[src/rtl/seg7_pkg.sv]
// seg7_pkg: segment-pattern constants and shared types for the seven-segment reader
package seg7_pkg;
  typedef logic [6:0] seg_t;
  typedef logic [3:0] nibble_t;
  localparam seg_t SEG_0 = 7'b1000000;
  localparam seg_t SEG_1 = 7'b1111001;
  localparam seg_t SEG_2 = 7'b0100100;
  localparam seg_t SEG_3 = 7'b0110000;
  localparam seg_t SEG_4 = 7'b0011001;
  localparam seg_t SEG_5 = 7'b0010010;
  localparam seg_t SEG_6 = 7'b0000010;
  localparam seg_t SEG_7 = 7'b1111000;
  localparam seg_t SEG_8 = 7'b0000000;
  localparam seg_t SEG_9 = 7'b0010000;
  localparam seg_t SEG_A = 7'b0001000;
  localparam seg_t SEG_B = 7'b0000011;
  localparam seg_t SEG_C = 7'b1000110;
  localparam seg_t SEG_D = 7'b0100001;
  localparam seg_t SEG_E = 7'b0000110;
  localparam seg_t SEG_F = 7'b0001110;
  localparam seg_t SEG_PAT [16] = '{SEG_0, SEG_1, SEG_2, SEG_3, SEG_4, SEG_5, SEG_6, SEG_7,
                                    SEG_8, SEG_9, SEG_A, SEG_B, SEG_C, SEG_D, SEG_E, SEG_F};
endpackage

[src/rtl/seg7_reader_if.sv]
// seg7_reader_if: decoded-frame output bus (value/err/out_valid/overrun out, out_ready in; dp with SEG7_READER_DP_EN)
interface seg7_reader_if #(parameter int NDIG = 4);
  logic [4*NDIG-1:0] value;
  logic [NDIG-1:0]   err;
  logic              out_valid;
  logic              out_ready;
  logic              overrun;
`ifdef SEG7_READER_DP_EN
  logic [NDIG-1:0]   dp;
  modport master (input out_ready, output value, err, out_valid, overrun, dp);
  modport slave  (output out_ready, input value, err, out_valid, overrun, dp);
`else
  modport master (input out_ready, output value, err, out_valid, overrun);
  modport slave  (output out_ready, input value, err, out_valid, overrun);
`endif
endinterface

[src/rtl/seg7_pattern_decode.sv]
// seg7_pattern_decode: active-low segment pattern (seg_n) to nibble; err flags patterns not in the table
module seg7_pattern_decode
  import seg7_pkg::*;
(
  input  seg_t    seg_n,
  output nibble_t nibble,
  output logic    err
);
  always_comb begin
    nibble = '0;
    err    = 1'b1;
    for (int i = 0; i < 16; i++)
      if (seg_n == SEG_PAT[i]) begin
        nibble = nibble_t'(i);
        err    = 1'b0;
      end
  end
endmodule

[src/rtl/seg7_reader.sv]
// seg7_reader: samples a multiplexed 7-segment display and emits decoded frames
//   clk, rst     : rising-edge clock, synchronous active-high reset
//   seg_n        : active-low segments, bit0=a .. bit6=g
//   dig_en       : one-hot digit select
//   bus (master) : value/err/out_valid/overrun out, out_ready in
//   SEG7_READER_DP_EN adds dp_n input and bus.dp output
module seg7_reader
  import seg7_pkg::*;
#(
  parameter int STABLE_CYC = 4,
  parameter int NDIG       = 4
) (
  input  logic            clk,
  input  logic            rst,
  input  seg_t            seg_n,
`ifdef SEG7_READER_DP_EN
  input  logic            dp_n,
`endif
  input  logic [NDIG-1:0] dig_en,
  seg7_reader_if.master   bus
);
  localparam logic [7:0] LAST = 8'(STABLE_CYC - 1);
  localparam logic [7:0] PRE  = 8'(STABLE_CYC - 2);
  seg_t              prev_seg;
  logic [NDIG-1:0]   prev_dig, seen, stage_err;
  logic [4*NDIG-1:0] stage_val;
  logic [7:0]        stab_cnt;
  logic              armed, onehot, same, dp_same, cap, done, bad;
  nibble_t           nibble;
  seg7_pattern_decode u_dec (.seg_n(seg_n), .nibble(nibble), .err(bad));
`ifdef SEG7_READER_DP_EN
  logic            prev_dp;
  logic [NDIG-1:0] stage_dp;
  assign dp_same = dp_n == prev_dp;
`else
  assign dp_same = 1'b1;
`endif
  always_comb begin
    onehot = |dig_en && ~|(dig_en & (dig_en - 1'b1));
    same   = onehot && seg_n == prev_seg && dig_en == prev_dig && dp_same;
    // armed drops after a capture so a held digit is taken only once per visit
    cap    = same && stab_cnt == PRE && armed;
    done   = &seen;
  end
  always_ff @(posedge clk) begin
    if (rst) begin
      prev_seg      <= 7'h7F;
      prev_dig      <= '0;
      stab_cnt      <= '0;
      armed         <= 1'b1;
      seen          <= '0;
      stage_val     <= '0;
      stage_err     <= '0;
      bus.value     <= '0;
      bus.err       <= '0;
      bus.out_valid <= 1'b0;
      bus.overrun   <= 1'b0;
    end else begin
      prev_seg <= seg_n;
      prev_dig <= dig_en;
      stab_cnt <= !same ? '0 : stab_cnt == LAST ? stab_cnt : stab_cnt + 1'b1;
      armed    <= dig_en != prev_dig ? 1'b1 : cap ? 1'b0 : armed;
      for (int i = 0; i < NDIG; i++)
        if (cap && dig_en[i]) begin
          stage_val[4*i +: 4] <= nibble;
          stage_err[i]        <= bad;
        end
      seen <= (done ? '0 : seen) | (cap ? dig_en : '0);
      if (done && (!bus.out_valid || bus.out_ready)) begin
        bus.out_valid <= 1'b1;
        bus.value     <= stage_val;
        bus.err       <= stage_err;
      end else begin
        if (done) bus.overrun <= 1'b1;
        if (bus.out_ready) bus.out_valid <= 1'b0;
      end
    end
  end
`ifdef SEG7_READER_DP_EN
  always_ff @(posedge clk) begin
    if (rst) begin
      prev_dp  <= 1'b1;
      stage_dp <= '0;
      bus.dp   <= '0;
    end else begin
      prev_dp <= dp_n;
      for (int i = 0; i < NDIG; i++)
        if (cap && dig_en[i]) stage_dp[i] <= ~dp_n;
      if (done && (!bus.out_valid || bus.out_ready)) bus.dp <= stage_dp;
    end
  end
`endif
endmodule
[src/flat_wrapper.sv]
// flat-port wrapper written by rule: the top's interface ports become plain ports
module seg7_reader_flat import seg7_pkg::*;
#(
  parameter int STABLE_CYC = 4,
  parameter int NDIG       = 4
)
  (clk, rst, seg_n, dig_en, bus_out_ready, bus_value, bus_err, bus_out_valid, bus_overrun);
  seg7_reader_if #(.NDIG(NDIG)) bus_i ();
  input  logic clk;
  input  logic rst;
  input  seg_t seg_n;
  input  logic [NDIG-1:0] dig_en;
  input wire logic [$bits(bus_i.out_ready)-1:0] bus_out_ready;
  output wire logic [$bits(bus_i.value)-1:0] bus_value;
  output wire logic [$bits(bus_i.err)-1:0] bus_err;
  output wire logic [$bits(bus_i.out_valid)-1:0] bus_out_valid;
  output wire logic [$bits(bus_i.overrun)-1:0] bus_overrun;
  assign bus_i.out_ready = bus_out_ready;
  assign bus_value = bus_i.value;
  assign bus_err = bus_i.err;
  assign bus_out_valid = bus_i.out_valid;
  assign bus_overrun = bus_i.overrun;
  seg7_reader #(.STABLE_CYC(STABLE_CYC), .NDIG(NDIG)) u_core (.clk(clk), .rst(rst), .seg_n(seg_n), .dig_en(dig_en), .bus(bus_i));
endmodule
[config.mk]
export PLATFORM = ihp-sg13g2
export DESIGN_NAME = seg7_reader_flat
export DESIGN_NICKNAME = d
export VERILOG_FILES = /design/src/rtl/seg7_pkg.sv /design/src/rtl/seg7_reader_if.sv /design/src/rtl/seg7_pattern_decode.sv /design/src/rtl/seg7_reader.sv /design/src/flat_wrapper.sv
export SDC_FILE = /design/constraint.sdc
export NUM_CORES = 1
export LEC_CHECK = 0
export BUFFER_PORTS_ARGS = -buffer_cell sg13g2_buf_2
export CAP_MARGIN = 20
export CORE_ASPECT_RATIO = 1.75
export CORE_MARGIN = 20
export CORE_UTILIZATION = 24
export DETAILED_ROUTE_END_ITERATION = 7
export PLACE_DENSITY = 0.49
export SYNTH_ARGS = -nofsm -noshare
export SYNTH_HDL_FRONTEND = slang
export SYNTH_SLANG_ARGS = --single-unit
export TNS_END_PERCENT = 30
[constraint.sdc]
create_clock -name clk -period 1.1 [get_ports clk]
set_input_delay 0 -clock clk [delete_from_list [all_inputs] [get_ports clk]]
set_output_delay 0 -clock clk [all_outputs]
set_load 0.01 [all_outputs]
==> impl_metrics.tcl <==
set metrics [dict create \
    num_antenna_cells 0 \
    r2r-end "u_core.stage_val[2]$_SDFFE_PP0P_" \
    initial_core_util_pct 24.4 \
    rsz0062_at_grt "true" \
    fanout_violations 1 \
    clk_latency_ns 0.29 \
    syn_area_per_cell_um2 16.4 \
    die_h_um 247 \
    hold_path_depth 3 \
    dp_cells 508 \
    tapCellCount 0 \
    worstHoldPathType "in2reg" \
    p_comb_share_pct 3.6 \
    die-width_um 158 \
    path_clk_slew_ns 0.03 \
    rr_startpoint "u_core.stab_cnt[4]$_SDFFE_PP0N_" \
    multi_input_area_um2 2540 \
    clock_sink_count 66 \
    p_switching_uw 1050 \
    p_seq_share_pct 49.2 \
    crit_fanout 8 \
    clockBufferDepth 2 \
    r2r_slack_ns -0.19 \
    worst_pin_slew_ns 0.276 \
    dieArea_um2 39100 \
    fin_tns_setup_ns -4.47 \
    portBuffers 35 \
    min_period_over_period_pct 117 \
    p_leak_uw 1.02 \
    yosysSeqAreaShare_pct 55.0 \
    violations "fanout limit, setup timing" \
    drive_gt1_share_pct 19.8 \
    antenna_found_initial 0 \
    synth-seq-cells 66 \
    drt_iter0_markers 118 \
    synth_cell_type_count 29 \
    end_kind "register" \
    track_usage_pct 4.28 \
    power.switching_fraction_pct 15.8 \
    yosys_most_used_dff "dfrbpq_1" \
    syn_to_final_growth_pct 43.0 \
    ios 36 \
    internal-power_uw 5560 \
    n_fill_cell 1590 \
    pwr-share-clk_pct 47.2 \
    timing.final.ws_setup_ns -0.192 \
    holdCritStartpoint "seg_n[6]" \
    slew_headroom_pct 89.0 \
    vias 2790 \
    antenna_left 0 \
    cts_tree "done" \
    via_per_inst 4.96 \
    layout.nets 564 \
    rows 54 \
    synthTopCellsByArea "dfrbpq_1 55%, nand2_1 8.9%, a21oi_1 8.2%" \
    grt_pass1_wl_um 18300 \
    yosys.area.top_type "dfrbpq_1" \
    finalNonFillerCells 562 \
    worstPathArrival_ns 1.46 \
    netlist.area_leader.share_pct 55.0 \
    drt-pass1-iter-count 4 \
    drt_wl_total_um 11500 \
    skew_ns 0.00441 \
    worst_hold_path.endpoint "u_core.prev_seg[6]$_SDFF_PP1_" \
    critPathLaunchType "register" \
    drc_errors 0 \
    p_total_uw 6600 \
    drt-wirelength-per-cell_um 20.5 \
    synth.most_common_cell "nand2_1" \
    fmax_ghz 0.774 \
    period_minus_slack_ns 1.29 \
    gp_congestion 0.471 \
    cts-root-buf "buf_8" \
    first_global_vias 2878 \
    hold_viol_final 0 \
    seqCellArea_um2 3240 \
    synth_warnings 1 \
    grt_max_degree 17 \
    dp_hpwl_um 8790 \
    status "complete, but fails checks" \
    netlist_area_um2 5880 \
    core_area_um2 24100 \
    synthCells 359 \
    drv_slew 0 \
    pre_cts_slack_ns -0.229 \
    cts_buffers 17 \
    ir_worst_vdd_mv 41.0 \
    drv_cap 0 \
    htreeDepth 4 \
    gr-total-overflow 0 \
    crit_type "reg2reg" \
    r2r_cells 9 \
    synthTopCellsByCount "72 x nand2_1, 66 x dfrbpq_1, 53 x a21oi_1" \
    cellPowerDensity_nw_per_um2 786 \
    worstPathRequired_ns 1.27 \
    setup_viol 32 \
]
-- worst max-delay path, cell delays in order, from the launching register on --
cell,delay (ns)
dfrbpq_2,0.18
nor4_2,0.16
nand3_1,0.14
buf_1,0.10
nor3_2,0.13
nand4_1,0.12
buf_4,0.13
buf_8,0.08
nand2_1,0.05
a21oi_2,0.06
-- repair_timing --
item                                   in CTS  in global routing
cloned                                      0                  0
hold buffers                               12                  0
endpoints found under the hold margin      10                  0
setup buffers                              12                  2
gates resized for setup                     6                 35
pin swaps                                  12                 17
setup endpoints to repair                  32                 51
-- cell families after synthesis --
kind of cell	Yosys count	synth area share, %
buf+inv	32	4.14
flops	66	55.0
compound gates	68	10.8
simple gates	176	26.0
other cells	1	0.123
xor+xnor	16	3.95
-- metal layers --
layer / up-vias / routed length (µm) / global-route usage (%)
Metal1: 1590 / - / -
Metal2: 1158 / 7060 / 11.8
Metal3: 42 / 4190 / 5.85
Metal4: 0 / 241 / 0
Metal5: - / 0 / 0
-- layout make-up --
cell class	instances	share of cell area, %
Inverter	9	0.583
Clock inverter	14	0.907
Tie cell	66	5.70
Clock buffer	17	8.92
Timing Repair Buffer	130	15.2
Sequential cell	66	38.5
Multi-Input combinational cell	260	30.2
-- sequential cells by signal, indices dropped and copies added, names as in the netlist --
register and count:
u_core.bus.value 16, u_core.stage_val 16, u_core.stab_cnt 8, u_core.prev_seg 7, u_core.bus.err 4, u_core.prev_dig 4
u_core.seen 4, u_core.stage_err 4, u_core.armed 1, u_core.bus.out_valid 1, u_core.bus.overrun 1
-- how the worst max path moves through the flow --
stage               cells past startpoint  slack [ns]                                to                             from
floorplan                               6       -0.04  u_core.stage_err[0]$_SDFFE_PP0P_  u_core.stab_cnt[7]$_SDFFE_PP0N_
global placement                        6       -0.21  u_core.stage_err[2]$_SDFFE_PP0P_  u_core.stab_cnt[7]$_SDFFE_PP0N_
detailed placement                      6       -0.23  u_core.stage_err[1]$_SDFFE_PP0P_  u_core.stab_cnt[7]$_SDFFE_PP0N_
CTS                                     8       -0.20  u_core.stage_err[2]$_SDFFE_PP0P_    u_core.prev_seg[2]$_SDFF_PP1_
global route                            7       -0.32  u_core.stage_err[2]$_SDFFE_PP0P_    u_core.prev_dig[2]$_SDFF_PP0_
finish                                  9       -0.19  u_core.stage_val[2]$_SDFFE_PP0P_  u_core.stab_cnt[4]$_SDFFE_PP0N_
-- cell usage in the layout (no fill, tap or decap) --
master         Yosys  final
a21oi_2            0     15
dlygate4sd3_1      0     12
nor3_2             1      3
nor2_2             0      2
or3_2              1      1
nor2b_1            8      8
nand2_1           72     60
or2_1             12     12
nor4_2             3      3
and2_1             2      2
nand2_2            0     12
tiehi              1     66
o21ai_1           11     11
nor2_1            21     19
nor3_1             9      7
nor4_1             1      1
dfrbpq_1          66     64
nand3b_1           1      1
inv_1              9     23
buf_4              0      9
dfrbpq_2           0      2
a221oi_1           3      3
buf_8              1      6
xor2_1            11     11
a21oi_1           53     38
or3_1              1      1
and4_1             2      2
buf_1             16     63
nand4_1           12     12
nand2b_2           1      1
nand3_1            6      6
buf_2              6     41
xnor2_1            5      5
buf_16             0     16
a22oi_1            1      1
nand2b_1          23     23
-- power by group through the flow --
| stage | Clock [µW] | Combinational (µW) | Sequential (µW) |
|---|---|---|---|
| 2_1_floorplan | 0 | 130 | 3280 |
| 3_3_place_gp | 0 | 206 | 3280 |
| 3_5_place_dp | 0 | 208 | 3280 |
| 4_1_cts | 3180 | 235 | 3250 |
| 5_1_grt | 3290 | 272 | 3250 |
| 6_report | 3110 | 240 | 3250 |
-- per-stage QoR --
step,area [µm²],hold WS (ns),util [%]
floorplan,6350,0.0901,-
global placement,7090,0.213,29.4
detailed placement,7090,0.214,29.4
CTS,8220,0.00855,34.1
global route,8400,0.0212,34.9
finish,8400,0.0290,34.9
No activity file was read; power rests on OpenSTA's default activity.
